**src/rtl/stopwatch_pkg.sv**
```systemverilog
// stopwatch_pkg
//   Shared types and constants for the stopwatch time base: FSM state
//   encoding, button event encoding, counter widths and wrap limits, and the
//   packed H:MM:SS.mmm time record used for the live count and lap snapshot.
package stopwatch_pkg;

  typedef enum logic [1:0] {
    IDLE  = 2'd0,
    RUN   = 2'd1,
    PAUSE = 2'd2,
    LAP   = 2'd3
  } sw_state_e;

  // One event per cycle after priority resolution.
  typedef enum logic [1:0] {
    EV_NONE = 2'd0,
    EV_SS   = 2'd1,
    EV_LAP  = 2'd2,
    EV_CLR  = 2'd3
  } sw_event_e;

  localparam int HR_W  = 4;
  localparam int MIN_W = 6;
  localparam int SEC_W = 6;
  localparam int MS_W  = 10;

  localparam logic [MS_W-1:0]  MS_MAX   = 10'd999;
  localparam logic [SEC_W-1:0] SEC_MAX  = 6'd59;
  localparam logic [MIN_W-1:0] MIN_MAX  = 6'd59;
  localparam logic [HR_W-1:0]  HOUR_MAX = 4'd9;

  // Field order matches the display order so a packed compare reads naturally.
  typedef struct packed {
    logic [HR_W-1:0]  hr;
    logic [MIN_W-1:0] min;
    logic [SEC_W-1:0] sec;
    logic [MS_W-1:0]  ms;
  } sw_time_t;

  // start_stop beats lap beats clear; losers in the same cycle are dropped.
  function automatic sw_event_e sel_event(input logic ss, input logic lap,
                                          input logic clr);
    sw_event_e ev;
    ev = EV_NONE;
    if (ss)       ev = EV_SS;
    else if (lap) ev = EV_LAP;
    else if (clr) ev = EV_CLR;
    return ev;
  endfunction

endpackage

```
**src/rtl/button_edge_sync.sv**
```systemverilog
// button_edge_sync
//   Two-flop synchronizer for an asynchronous, externally debounced button,
//   followed by a rising-edge detector producing a single-cycle pulse.
//   Ports:
//     clk      - system clock
//     rst_n    - asynchronous active-low reset (all flops to 0)
//     i_btn    - raw button level, asynchronous to clk
//     o_pulse  - one-cycle pulse on each synchronized rising edge
module button_edge_sync (
  input  logic clk,
  input  logic rst_n,
  input  logic i_btn,
  output logic o_pulse
);

  logic r_meta;
  logic r_sync;
  logic r_prev;

  always_ff @(posedge clk or negedge rst_n) begin
    if (!rst_n) begin
      r_meta <= 1'b0;
      r_sync <= 1'b0;
      r_prev <= 1'b0;
    end else begin
      r_meta <= i_btn;
      r_sync <= r_meta;
      r_prev <= r_sync;
    end
  end

  // Button sampled at edge N -> r_sync high after N+1 -> pulse acted on at N+2.
  assign o_pulse = r_sync & ~r_prev;

endmodule

```
**src/rtl/stopwatch_counter.sv**
```systemverilog
// stopwatch_counter
//   1 ms time base plus H:MM:SS.mmm stopwatch with start/stop, lap and clear
//   buttons. Feeds the frame drawer with binary hours/minutes/seconds/ms.
//   Ports:
//     clk, rst_n                         - clock, async active-low reset
//     start_stop_btn, lap_btn, clear_btn - async, debounced, active-high
//     hours[3:0], minutes[5:0], seconds[5:0], milliseconds[9:0]
//                                        - live count, or lap snapshot in LAP
//     running     - state is RUN or LAP
//     lap_active  - state is LAP
//     overflow    - sticky, set when 9:59:59.999 wraps to zero
//   CLK_FREQ_HZ must be a multiple of 1000 and at least 1000.
module stopwatch_counter
  import stopwatch_pkg::*;
#(
  parameter int CLK_FREQ_HZ = 50_000_000
) (
  input  logic             clk,
  input  logic             rst_n,
  input  logic             start_stop_btn,
  input  logic             lap_btn,
  input  logic             clear_btn,
  output logic [HR_W-1:0]  hours,
  output logic [MIN_W-1:0] minutes,
  output logic [SEC_W-1:0] seconds,
  output logic [MS_W-1:0]  milliseconds,
  output logic             running,
  output logic             lap_active,
  output logic             overflow
);

  localparam int TICK_DIV = CLK_FREQ_HZ / 1000;
  localparam int PRE_W    = (TICK_DIV > 1) ? $clog2(TICK_DIV) : 1;
  localparam logic [PRE_W-1:0] PRE_LAST = PRE_W'(TICK_DIV - 1);
  localparam int NUM_BTN  = 3;

  // ---------------------------------------------------------------- buttons
  logic [NUM_BTN-1:0] w_btn_raw;
  logic [NUM_BTN-1:0] w_btn_pulse;

  assign w_btn_raw = {clear_btn, lap_btn, start_stop_btn};

  for (genvar g = 0; g < NUM_BTN; g++) begin : g_btn
    button_edge_sync u_sync (
      .clk     (clk),
      .rst_n   (rst_n),
      .i_btn   (w_btn_raw[g]),
      .o_pulse (w_btn_pulse[g])
    );
  end

  sw_event_e w_event;
  assign w_event = sel_event(w_btn_pulse[0], w_btn_pulse[1], w_btn_pulse[2]);

  // -------------------------------------------------------------------- FSM
  sw_state_e r_state;
  sw_state_e w_state_nxt;
  logic      w_clr;       // PAUSE -> IDLE: wipe everything
  logic      w_lap_load;  // RUN -> LAP: capture snapshot

  always_ff @(posedge clk or negedge rst_n) begin
    if (!rst_n) r_state <= IDLE;
    else        r_state <= w_state_nxt;
  end

  always_comb begin
    w_state_nxt = r_state;
    w_clr       = 1'b0;
    w_lap_load  = 1'b0;
    case (r_state)
      IDLE:  if (w_event == EV_SS) w_state_nxt = RUN;
      RUN: begin
        if (w_event == EV_SS) begin
          w_state_nxt = PAUSE;
        end else if (w_event == EV_LAP) begin
          w_state_nxt = LAP;
          w_lap_load  = 1'b1;
        end
      end
      LAP: begin
        if (w_event == EV_SS)       w_state_nxt = PAUSE;
        else if (w_event == EV_LAP) w_state_nxt = RUN;
      end
      PAUSE: begin
        if (w_event == EV_SS) begin
          w_state_nxt = RUN;
        end else if (w_event == EV_CLR) begin
          w_state_nxt = IDLE;
          w_clr       = 1'b1;
        end
      end
      default: w_state_nxt = IDLE;
    endcase
  end

  // -------------------------------------------------------------- prescaler
  logic             w_counting;
  logic             w_tick;
  logic [PRE_W-1:0] r_presc;

  assign w_counting = (r_state == RUN) || (r_state == LAP);
  assign w_tick     = w_counting && (r_presc == PRE_LAST);

  // Held (not cleared) in PAUSE so a partial millisecond survives a pause.
  always_ff @(posedge clk or negedge rst_n) begin
    if (!rst_n)                          r_presc <= '0;
    else if (w_clr || r_state == IDLE)   r_presc <= '0;
    else if (w_tick)                     r_presc <= '0;
    else if (w_counting)                 r_presc <= r_presc + PRE_W'(1);
  end

  // ---------------------------------------------------------------- cascade
  sw_time_t r_live;
  sw_time_t w_live_nxt;
  logic     w_wrap;

  always_comb begin
    w_live_nxt = r_live;
    w_wrap     = 1'b0;
    if (r_live.ms != MS_MAX) begin
      w_live_nxt.ms = r_live.ms + 1'b1;
    end else begin
      w_live_nxt.ms = '0;
      if (r_live.sec != SEC_MAX) begin
        w_live_nxt.sec = r_live.sec + 1'b1;
      end else begin
        w_live_nxt.sec = '0;
        if (r_live.min != MIN_MAX) begin
          w_live_nxt.min = r_live.min + 1'b1;
        end else begin
          w_live_nxt.min = '0;
          if (r_live.hr != HOUR_MAX) begin
            w_live_nxt.hr = r_live.hr + 1'b1;
          end else begin
            w_live_nxt.hr = '0;
            w_wrap        = 1'b1;
          end
        end
      end
    end
  end

  always_ff @(posedge clk or negedge rst_n) begin
    if (!rst_n)      r_live <= '0;
    else if (w_clr)  r_live <= '0;
    else if (w_tick) r_live <= w_live_nxt;
  end

  logic r_overflow;

  always_ff @(posedge clk or negedge rst_n) begin
    if (!rst_n)                r_overflow <= 1'b0;
    else if (w_clr)            r_overflow <= 1'b0;
    else if (w_tick && w_wrap) r_overflow <= 1'b1;
  end

  // --------------------------------------------------------------- snapshot
  // Takes r_live as registered before the LAP-entry edge, so a coincident
  // tick is not included in the snapshot.
  sw_time_t r_snap;

  always_ff @(posedge clk or negedge rst_n) begin
    if (!rst_n)          r_snap <= '0;
    else if (w_clr)      r_snap <= '0;
    else if (w_lap_load) r_snap <= r_live;
  end

  // ----------------------------------------------------------------- output
  sw_time_t w_disp;

  assign w_disp       = (r_state == LAP) ? r_snap : r_live;
  assign hours        = w_disp.hr;
  assign minutes      = w_disp.min;
  assign seconds      = w_disp.sec;
  assign milliseconds = w_disp.ms;
  assign running      = w_counting;
  assign lap_active   = (r_state == LAP);
  assign overflow     = r_overflow;

endmodule

```
**config.mk**
```make
export PLATFORM = asap7
export DESIGN_NAME = stopwatch_counter
export DESIGN_NICKNAME = d
export VERILOG_FILES = /design/src/rtl/stopwatch_pkg.sv /design/src/rtl/button_edge_sync.sv /design/src/rtl/stopwatch_counter.sv
export SDC_FILE = /design/constraint.sdc
export NUM_CORES = 1
export LEC_CHECK = 0
export ABC_AREA = 1
export BUFFER_PORTS_ARGS = -buffer_cell BUFx2_ASAP7_75t_R
export CAP_MARGIN = 20
export CORE_ASPECT_RATIO = 0.5
export CORE_MARGIN = 1
export CORE_UTILIZATION = 61
export CORNER = BC
export DETAILED_ROUTE_END_ITERATION = 7
export PLACE_DENSITY = 0.91
export SYNTH_ARGS = -nofsm -noshare
export SYNTH_HDL_FRONTEND = slang
export SYNTH_HIERARCHICAL = 1
export SYNTH_MINIMUM_KEEP_SIZE = 0
export SYNTH_SLANG_ARGS = --single-unit
```
**constraint.sdc**
```tcl
# times in ps, capacitances in fF
create_clock -name clk -period 220 [get_ports clk]
set_input_delay 11 -clock clk [delete_from_list [all_inputs] [get_ports clk]]
set_output_delay 11 -clock clk [all_outputs]
set_load 2 [all_outputs]
```
## Word level (Yosys, flattened, before mapping)

Index checks and enable logic that the tools add are counted.

- Add/sub/neg operators: 5
- $mul: 0
- Divide/modulo/power cells: 0
- Order comparisons: 0
- Eq/ne operators: 18
- Shift operators: 0
- Muxes and demuxes: 38
- Bitwise logic cells: 6
- Reductions and logical operators: 13

Operators by type and width:

| cell | number |
|---|---|
| 26-bit two-way mux | 5 |
| 16-bit two-way mux | 4 |
| 10-bit two-way mux | 2 |
| 2-bit two-way mux | 10 |
| 16-bit by 1-bit adder with 16-bit output, second input constant | 1 |
| 16-bit equality test, second input constant | 1 |
| 6-bit by 1-bit adder with 6-bit output, second input constant | 2 |
| 1-bit two-way mux | 12 |
| 6-bit two-way mux | 2 |
| 6-bit != test, second input constant | 2 |
| 10-bit by 1-bit adder with 10-bit output, second input constant | 1 |
| 10-bit != test, second input constant | 1 |
| 2-bit equality test, second input constant | 4 |
| 4-bit two-way mux | 2 |
| 2-bit != test, second input constant | 4 |
| 2-bit one-hot mux with 4 select lines | 1 |
| 4-bit AND reduction | 2 |
| 3-bit != test, second input constant | 2 |
| 2-bit nonzero test | 3 |
| 4-bit by 1-bit adder with 4-bit output, second input constant | 1 |
| 2-bit by 1-bit equality test with 1-bit output, second input constant | 2 |
| 4-bit != test, second input constant | 1 |
| 1-bit bitwise AND | 3 |
| 3-bit by 1-bit != test with 1-bit output, second input constant | 1 |
| other kinds (7) | 11 |

- Bits in registers: 80
- Latch bits: 0
- RAM bits: 0
- Memory bits (read-only): 0
- Word-level logic and storage cells: 100
- Memories: 0

## Logic depth before layout (Yosys ltp)

Gate-level depths: netlist (run 1).

- Depth after elaboration: 11
- Depth in mapped cells: 12
- Mapped depth without buffers: 10

## Modules after synthesis

Netlist (run 1), hierarchy kept.

By module, submodules not included:

| module | instances | cells each | area each (µm²) | sequential area each (µm²) |
|---|---|---|---|---|
| stopwatch_counter | 1 | 502 | 67.549 | 26.915 |
| button_edge_sync | 3 | 8 | 1.487 | 1.137 |

## Worst setup path before layout (run 1)

OpenSTA, ideal clock, no wires.

- Path type: flip-flop to flip-flop
- From: register g_btn[1].u_sync.r_sync
- To: register r_live[18] (netlist bit)
- Setup time: 15.0 ps
- Arrival time: 193.7 ps
- Required time: 205.0 ps
- Path slack: 11.3 ps
- Cell stages (with the launch flop): 10
- Period minus slack after synthesis: 208.7 ps
- Path through: DFFASRHQNx1 > NOR2x2 > NOR3x2 > NAND2x2 > INVx2 > AO21x1 > BUFx3 > INVx1 > AOI21x1 > NOR2x1

- Cells in the longest elaborated chain, start to end: 9

RTL lines:

| item | line | source |
|---|---|---|
| start: declaration | button_edge_sync.sv:17 | `logic r_sync;` |
| start signal: assignment | button_edge_sync.sv:27 | `r_sync <= r_meta;` |
| 1-bit bitwise AND (*) | button_edge_sync.sv:33 | `assign o_pulse = r_sync & ~r_prev;` |
| via w_btn_pulse[1] | stopwatch_counter.sv:39 | `logic [NUM_BTN-1:0] w_btn_pulse;` |
| 2-bit two-way mux (*) | stopwatch_pkg.sv:46 | `else if (lap) ev = EV_LAP;` |
| 2-bit two-way mux (*) | stopwatch_pkg.sv:45 | `if (ss) ev = EV_SS;` |
| 2-bit equality test | stopwatch_counter.sv:87 | `end else if (w_event == EV_CLR) begin` |
| 1-bit two-way mux | stopwatch_counter.sv:87 |  |
| 1-bit two-way mux (*) | stopwatch_counter.sv:85 | `if (w_event == EV_SS) begin` |
| 1-bit two-way mux (*) | stopwatch_counter.sv:70 | `case (r_state)` |
| 2-bit != test (no line) / 2-bit nonzero test (equally long branches) | -- |  |
| 3-bit AND reduction (no line) | -- |  |
| end signal: assignment | stopwatch_counter.sv:146 | `else if (w_tick) r_live <= w_live_nxt;` |
| end: declaration | stopwatch_counter.sv:113 | `sw_time_t r_live;` |

Mark *: on every way through the listed nets, which the timed path passes. The rest lies on a longest branch.
A chain may end at the register's enable or synchronous reset.

## Worst setup path in the final report (run 1)

- From: register r_state[0]
- To: output seconds[2]

- Cells in the longest elaborated chain, start to end: 2

RTL lines:

| item | line | source |
|---|---|---|
| start: declaration | stopwatch_counter.sv:56 | `sw_state_e r_state;` |
| start signal: assignment | stopwatch_counter.sv:63 | `else r_state <= w_state_nxt;` |
| 2-bit equality test | stopwatch_counter.sv:171 | `assign w_disp = (r_state == LAP) ? r_snap : r_live;` |
| 26-bit two-way mux | stopwatch_counter.sv:171 |  |
| end: declaration | stopwatch_counter.sv:25 | `output logic [SEC_W-1:0] seconds,` |

No other way between the ends.

==> out/summary.txt, run 1 <==
Status = finished, violations left
Violated checks = setup timing
Clock Path Buffers = 2
CP startpoint kind = flip-flop
Relative slew slack = 0.7271
Final WL = 1359 µm
Routed WL per cell = 1.802 µm
Layout cell share with drive strength beyond 1 = 0.2636
Arrival time at the worst endpoint = 211 ps
Register area = 30.33 µm²
Register bit total from synthesis = 80
Area grow syn2layout = 18.40%
Final GP Congestion = 0.5547
Detailed Route Iter0 Violations = 141
Lkg Pwr = 45.47 nW
R2R cell count = 11
Synth Instances = 526
Netlist Area Pre-Place = 72.01 µm²
Routed Antenna Nets = 0
Clk slew on worst S/H paths = 20 ps
Worst Skew = 3.972 ps
Hold crit path type = primary input to asynchronous set/reset pin
Average vias per placed instance = 6.707
Maxcap violations = 0
Total CTS buffers = 9
Endpoints failing hold = 0
# diodes = 0
Vias in the first global route = 4,594
Synth warn = 35
CP max FO = 31
Multi-input gate area = 35.18 µm²
Worst Path Required = 209 ps
GR Overflow Total = 0
Crit path kind = flip-flop to primary output
Synthesized area per cell = 0.1369 µm²
Worst setup margin = -1.797 ps
Power consumption = 0.001146 W
Clock Sinks = 80
Fin Hold WS = 2.675 ps
H-tree level count = 3
First-pass GRT wire length = 2167 µm
Num rows = 28
CTS tree = built
CTS root buf = BUFx4
Sequential-to-total area share from yosys stat = 0.4211
Count of cell types in the netlist = 35
Initial core utilization = 0.6211
Crit path capture type = primary output
Tcrit/Tclk final = 1.008
RSZ-0062 raised after global routing = true
Largest net degree at the start of global routing = 32
Final setup viols = 6
Worst vdd ir = 5685 µV
Final Core Density = 0.7354
IO buf count = 33
Final nets = 699
HPWL Detailed = 964.2 µm
Post-route DRC = 0
Skew-Pair Late Insertion Delay = 48 ps
DIE AREA = 168.1 µm²
Power density of the placed cells = 13,440 nW/µm²
Fillcell total = 528
Tot GR Track Use = 0.1004
Routed vias = 5,057
Die width = 17.37 µm
Highest clock rate = 4509 MHz
Minimum clock period = 221.8 ps
Core Box Area = 115.9 µm²
Io pins = 34
Max-slew violations = 0
DR pass1 iterations = 3
Die Height = 9.683 µm
Worst-Margin Slew = 87.33 ps
[critical path, cell delays in order, from the launching register on]
cell,delay (ps)
DFFASRHQNx1,48
BUFx6f,17
NOR2x1,13
BUFx10,24
NOR2x1,12
AO21x1,17
BUFx2,15
[timing repair]
| item | 4_1_cts | 5_1_grt |
|---|---|---|
| setup endpoints to repair | 38 | 39 |
| setup buffers | 5 | 20 |
| hold buffers | 15 | 0 |
| pin swaps | 3 | 8 |
| gates resized for setup | 6 | 7 |
| endpoints found under the hold margin | 29 | 0 |
[per-layer routing]
| metal | vias up | track usage | wire length [µm] |
|---|---|---|---|
| M3 | 321 | 0.2110 | 708 |
| M2 | 2778 | 0.2292 | 481 |
| M6 | 0 | 0 | 0 |
| M5 | 0 | 0.02176 | 32 |
| M1 | 1920 | - | - |
| M7 | - | 0 | 0 |
| M4 | 38 | 0.02548 | 138 |
[power by group]
group	internal, W	switching [W]	total (W)
sequential	0.000349	0.0000201	0.000369
combinational	0.000180	0.000268	0.000448
clock	0.000131	0.000197	0.000328
total	0.000661	0.000485	0.00115
[flip-flops by register name, summed over array words and instances, names as in the netlist]
signal and cells:
r_state 2, g_btn.u_sync/r_prev 3, r_presc 16, r_snap 26
overflow 1, g_btn.u_sync/r_sync 3, g_btn.u_sync/r_meta 3, r_live 26
[cells by family (layout without fill, tap and decap cells)]
logic type	count (synthesis)	in the layout	share of synthesized area
AOI/OAI and AO/OA	128	128	0.1982
xor gates and xnor gates	13	13	0.02895
buffers and inverters	112	208	0.08787
DFF	80	80	0.4211
other	4	80	0.002430
and+or+nand+nor	189	189	0.2614
[synthesized netlist by cell type (all sizes together)]
cell / count / area share
OR3: 1 / 0.0012
AO21: 41 / 0.050
AOI221: 1 / 0.0028
OAI22: 4 / 0.0081
XNOR2: 2 / 0.0045
NOR2: 89 / 0.11
INV: 90 / 0.057
AND4: 2 / 0.0028
OA21: 13 / 0.018
TIEHI: 4 / 0.0024
AND2: 14 / 0.018
NAND2: 56 / 0.074
DFFASRHQN: 80 / 0.42
OR4: 2 / 0.0028
AND3: 9 / 0.011
AO22: 26 / 0.047
AOI211: 2 / 0.0049
BUF: 22 / 0.031
NAND3: 11 / 0.024
XOR2: 11 / 0.024
NOR3: 5 / 0.013
AO32: 2 / 0.0032
AOI22: 1 / 0.0020
AOI21: 10 / 0.016
OAI21: 28 / 0.045
[through the flow]
step	TNS [ps]	area, µm²	setup slack (ps)	cells
after CTS	-1.818	83.21	-1.593	734
after detailed placement	-22.76	79.96	-4.700	699
final	-6.004	85.26	-1.797	754
after floorplan	0	75.33	11.30	602
after global placement	0	79.96	1.622	699
after global routing	-111.3	85.26	-6.311	754
[layout make-up]
| class | count | area share |
|---|---|---|
| Tap cell | 56 | 0.01915 |
| Tie cell | 80 | 0.04104 |
| Clock buffer | 10 | 0.01282 |
| Sequential cell | 80 | 0.3557 |
| Timing Repair Buffer | 103 | 0.1057 |
| Inverter | 90 | 0.04839 |
| Clock inverter | 5 | 0.004617 |
| Multi-Input combinational cell | 330 | 0.4126 |
[final timing paths]
path / from / to / slack [ps]
setup / recovery: r_state[0] / seconds[2] / -2
setup reg to reg: g_btn[2].u_sync/r_prev / r_live[24] / 0.3
max in group asynchronous: rst_n / r_snap[3] / 180
hold reg to reg: g_btn[2].u_sync/r_meta / g_btn[2].u_sync/r_sync / 31
hold / removal: rst_n / r_live[18] / 3
min in group clk: start_stop_btn / g_btn[0].u_sync/r_meta / 7
[placed cells by master, fill, tap and decap left out, types with 10 or more instances in the layout]
master       count
XOR2x2          11
INVx1           80
NAND2x1         49
NOR2x1          81
OAI21x1         28
DFFASRHQNx1     80
OA21x2          13
BUFx3           45
NAND3x1         11
AO22x1          26
AO21x1          41
BUFx2           48
AND2x2          13
TIEHIx1         80
AOI21x1         10
(Power assumes the default switching activity.)
==> run 2: changes to the inputs <==
- BUFFER_PORTS_ARGS: -buffer_cell BUFx2_ASAP7_75t_R -> -buffer_cell BUFx4_ASAP7_75t_R
==> run 2 against run 1 <==
The run still ends with setup timing unresolved; routed wire length up 4.2%; first-iteration DRC count down 31%; global-route usage up 0.051 points; largest power group unchanged; clock-buffer cell count up 1; sequential power about the same; fmax about the same; critical path depth up 2; critical endpoint is now r_live[13]; power up 7.5%; design area up 2.3%; core utilization up 1.7 points; setup slack better by 0.13 ps.
==> out/summary.txt, run 2 (synthesis results as in run 1) <==
Final WL = 1416 µm
Worst setup margin = -1.670 ps
Register area = 30.33 µm²
Io pins = 34
Area grow syn2layout = 21.10%
Combinational power share = 0.394
Multi-input gate area = 35.30 µm²
Tcrit/Tclk final = 1.008
DIE AREA = 168.1 µm²
Fillcell total = 519
IO buf count = 33
Crit path kind = flip-flop to flip-flop
Routed vias = 5,168
CP peak stage delay = 51 ps
Violated checks = setup timing
Worst Path Required = 255 ps
Maxcap violations = 0
Core Box Area = 115.9 µm²
TNS Setup = -1.670 ps
Commonest cells after routing, fill and taps aside = INVx1, DFFASRHQNx1, TIEHIx1, NOR2x1, BUFx3
CTS root buf = BUFx4
H-tree level count = 3
Cell-internal power = 0.0007161 W
Status = finished, violations left
Lkg Pwr = 47.50 nW
Share of total power in sequential cells = 0.300
Relative slew slack = 0.4744
Clock Path Buffers = 2
Clock Sinks = 80
Clk slew on worst S/H paths = 21 ps
Initial core utilization = 0.6211
Hold crit path type = primary input to asynchronous set/reset pin
Routed WL per cell = 1.863 µm
Die width = 17.37 µm
First-pass GRT wire length = 2167 µm
Fin Hold WS = 5.142 ps
Layout Cells excl Fill = 760
Critical Path, Cell by Cell = NOR2x2 > NOR3x2 > NAND2x2 > BUFx3 > OAI21x1 > NAND2x2 > OAI21x1 > NOR2x1
Post-route DRC = 0
Skew-Pair Late Insertion Delay = 49 ps
CTS tree = built
Num rows = 28
Final GP Congestion = 0.5451
Final nets = 704
Routed wl M3 = 724 µm
Average vias per placed instance = 6.800
Worst vdd ir = 5365 µV
# diodes = 0
GR Overflow Total = 0
Arrival time at the worst endpoint = 256 ps
Total CTS buffers = 9
CP startpoint kind = flip-flop
Detailed Route Iter0 Violations = 97
Routed wl M4 = 184 µm
CP max FO = 8
Power density of the placed cells = 14,120 nW/µm²
DR pass1 iterations = 4
Routed Antenna Nets = 0
Power share of the clock group = 0.305
HPWL Detailed = 912.1 µm
Largest registers = r_live (26), r_snap (26), r_presc (16)
Highest clock rate = 4511 MHz
Max-slew violations = 0
Die Height = 9.683 µm
Worst Skew = 3.779 ps
Power consumption = 0.001232 W
Final setup viols = 1
Endpoints failing hold = 0
Worst-Margin Slew = 168.2 ps
Largest net degree at the start of global routing = 81
Minimum clock period = 221.7 ps
Length of routed wiring on M2 = 457 µm
Placed insts = 697
Crit path capture type = flip-flop
Psw = 0.0005156 W
Layout cell share with drive strength beyond 1 = 0.2727
Vias in the first global route = 4,681
Tot GR Track Use = 0.1009
Highest-delay cell along the critical path = DFFASRHQNx1
Switch share = 0.4186
RSZ-0062 raised after global routing = true
run 2: path summary, 6_finish.rpt:
path / from / endpoint / slack [ps] / cells past startpoint
max in group asynchronous: rst_n / r_live[5] / 166 / 3
worst min-delay path: rst_n / r_live[19] / 5 / 3
min in group clk: start_stop_btn / g_btn[0].u_sync/r_meta / 11 / 5
worst min register to register: g_btn[2].u_sync/r_meta / g_btn[2].u_sync/r_sync / 30 / 1
worst max register to register: g_btn[0].u_sync/r_sync / r_live[13] / -2 / 8
worst max-delay path: g_btn[0].u_sync/r_sync / r_live[13] / -2 / 8
run 2: what timing repair did:
item                       in CTS  in global routing
hold buffers                   13                  1
setup buffers                   8                 21
resized for setup              21                 15
setup endpoints to repair      30                 42
cloned                          2                  2
pin swaps                       1                  6
hold endpoints to repair       67                  4
run 2: cell type report:
cell class / instances / share of cell area
sequential: 80 / 0.3478
tap: 56 / 0.01873
clock buffer: 11 / 0.01521
multi-input combinational: 330 / 0.4048
clock inverter: 5 / 0.005350
inverter: 90 / 0.04748
timing repair buffer: 108 / 0.1205
tie: 80 / 0.04013
run 2: worst max-delay path: cells and delay by family, from the launching register on:
| family | cells | cell delay, ps |
|---|---|---|
| AO/OA/AOI/OAI | 2 | 35 |
| buffers and inverters | 1 | 18 |
| flip-flops | 1 | 51 |
| AND/OR/NAND/NOR | 5 | 95 |
run 2: metal layers:
metal / GRT usage / vias up / part of all wire
M1: - / 1931 / -
M2: 0.2266 / 2778 / 0.32
M5: 0.02435 / 0 / 0.035
M6: 0 / 0 / 0
M4: 0.02780 / 59 / 0.13
M7: 0 / - / 0
M3: 0.2117 / 400 / 0.51
run 2: through the flow:
stage          worst slack [ps]  utilization  area [µm²]
3_5_place_dp             -2.880       0.6959       80.69
5_1_grt                  -3.869       0.7521       87.20
3_3_place_gp              3.551       0.6959       80.69
4_1_cts                  -2.628       0.7309       84.74
2_1_floorplan             11.30            -       75.33
6_report                 -1.670       0.7521       87.20
run 2: power groups by stage:
stage | sequential [W] | combinational (W) | clock, W
6_report | 0.000370 | 0.000486 | 0.000376
5_1_grt | 0.000371 | 0.000504 | 0.000390
4_1_cts | 0.000375 | 0.000417 | 0.000374
3_5_place_dp | 0.000383 | 0.000365 | 0
3_3_place_gp | 0.000382 | 0.000361 | 0
2_1_floorplan | 0.000383 | 0.000309 | 0
==> run 3: changes to the inputs <==
- clock period: 220 -> 240 ps (I/O delays scaled with it)
==> run 3 against run 2 <==
The run ends with hold timing unresolved; global-route usage fell by 0.92 points; cell count is 5.5% lower; routed wire length shrank 13%; power decreased by 16%; flip-flop and latch count unchanged; clock-buffer cell count unchanged; clock skew increased by 0.14 ps; via count decreased by 7.9%; setup slack improved by 9.0 ps; largest power group unchanged; design area down 4.9%.
==> out/summary.txt, run 3 (synthesis results as in run 1) <==
Multi-input gate area = 35.18 µm²
DIE AREA = 168.1 µm²
Power density of the placed cells = 12,420 nW/µm²
Final nets = 662
Routed Antenna Nets = 0
Detailed Route Iter0 Violations = 136
Lkg Pwr = 42.25 nW
Tcrit/Tclk final = 0.9695
Endpoints failing hold = 3
Max-slew violations = 0
Commonest cells after routing, fill and taps aside = NOR2x1, INVx1, DFFASRHQNx1, TIEHIx1, NAND2x1
Clock Path Buffers = 2
Crit path capture type = flip-flop
Core Box Area = 115.9 µm²
Largest registers = r_live (26), r_snap (26), r_presc (16)
Minimum clock period = 232.7 ps
Routed wl M4 = 142 µm
CTS tree = built
HPWL Detailed = 889.2 µm
Highest clock rate = 4298 MHz
Flop2flop setup slack = 7 ps
Vias in the first global route = 4,331
Fin Hold WS = -4.114 ps
First-pass GRT wire length = 1995 µm
M2 Usage GRT = 0.2136
Final Core Density = 0.7153
Routed vias = 4,761
Crit path launch = r_state[0]
Layout cell share with drive strength beyond 1 = 0.2236
Relative slew slack = 0.3346
Arrival time at the worst endpoint = 276 ps
CP max FO = 11
Fillcell total = 567
Routed WL per cell = 1.710 µm
Length of routed wiring on M2 = 455 µm
Power consumption = 0.001030 W
CTS root buf = BUFx4
Total CTS buffers = 9
Worst r2r dst = r_live[18]
DR pass1 iterations = 4
Post-route DRC = 0
Io pins = 34
Skew-Pair Late Insertion Delay = 49 ps
Most common cell after layout, fill and taps aside = NOR2x1
H-tree level count = 3
GR Overflow Total = 0
Worst-Margin Slew = 212.9 ps
IO buf count = 33
Routed wl M3 = 608 µm
Reg-to-Reg Start = r_state[0]
Num rows = 28
M3 Use GR = 0.1874
R2R cell count = 10
Tot GR Track Use = 0.09165
Final WL = 1228 µm
Clock Sinks = 80
Worst vdd ir = 6099 µV
Clk slew on worst S/H paths = 20 ps
CP startpoint kind = flip-flop
Violated checks = hold timing
M4 usage in global routing = 0.02757
Average vias per placed instance = 6.631
Worst Path Required = 284 ps
Initial core utilization = 0.6211
Die Height = 9.683 µm
Area grow syn2layout = 15.16%
Largest net degree at the start of global routing = 81
Gr busiest metal = M2
Hold crit path type = primary input to asynchronous set/reset pin
Crit path kind = flip-flop to flip-flop
Status = finished, violations left
Final GP Congestion = 0.5394
# diodes = 0
Register area = 30.33 µm²
Maxcap violations = 0
Final setup viols = 0
Die width = 17.37 µm
RSZ-0062 raised after global routing = true
Worst Skew = 3.922 ps
==> run 3: cell types whose count changed in the layout (fill, tap and decap cells not counted) <==
cell	previous run	this run
BUFx4f	16	2
NOR2x1	79	81
BUFx6f	9	3
BUFx8	1	2
INVx3	2	0
INVx2	7	9
BUFx2	14	13
BUFx4	28	42
BUFx3	50	14
NOR2x2	10	8
==> run 3: repair_timing <==
item	4_1_cts	5_1_grt
pin swaps	0	1
cloned	0	1
setup buffers	1	4
resized for setup	2	5
hold buffers	10	3
setup endpoints to repair	26	21
hold endpoints to repair	52	7
==> run 3: metrics by stage <==
step                hold slack [ps]  setup slack (ps)  TNS [ps]  std cells  cell area [µm²]
global placement              18.23             15.73         0        683            79.52
detailed placement            18.30             9.033         0        683            79.52
finish                       -4.114             7.320         0        718            82.93
CTS                          0.4958             5.266         0        710            82.13
global route                 -1.286            -1.229    -2.745        718            82.93
floorplan                    -4.904             31.30         0        602            75.33
==> run 3: layout make-up <==
class,instances,area share
Clock buffer,11,0.01530
Clock inverter,5,0.005626
Inverter,90,0.04958
Multi-Input combinational cell,330,0.4242
Sequential cell,80,0.3657
Tap cell,56,0.01969
Tie cell,80,0.04219
Timing Repair Buffer,66,0.07771
==> run 3: critical path, stage by stage, from the launching register on <==
cell,delay (ps)
DFFASRHQNx1,48
BUFx3,19
INVx4,13
NOR2x2,16
NAND2x2,21
OAI21x1,27
NAND2x2,18
NOR2x2,20
BUFx6f,21
AOI21x1,11
NOR2x1,11
==> run 3: layer usage <==
layer,up-vias,share of wire
M1,1847,-
M2,2583,0.37
M3,295,0.50
M4,34,0.12
M5,2,0.018
M6,0,0
M7,-,0
==> run 3: worst max-delay path by stage <==
stage | endpoint | slack (ps)
6_report | r_live[18] | 7
5_1_grt | r_live[20] | -1
4_1_cts | r_live[14] | 5
3_5_place_dp | r_live[11] | 9
3_3_place_gp | r_live[11] | 16
2_1_floorplan | r_live[18] | 31
==> run 3: where the power goes <==
part / leakage [nW] / switching [W] / internal (W)
clock network: 1.35 / 0.000192 / 0.000142
registers: 8.17 / 0.0000204 / 0.000320
logic: 32.7 / 0.000230 / 0.000126
total: 42.3 / 0.000443 / 0.000588
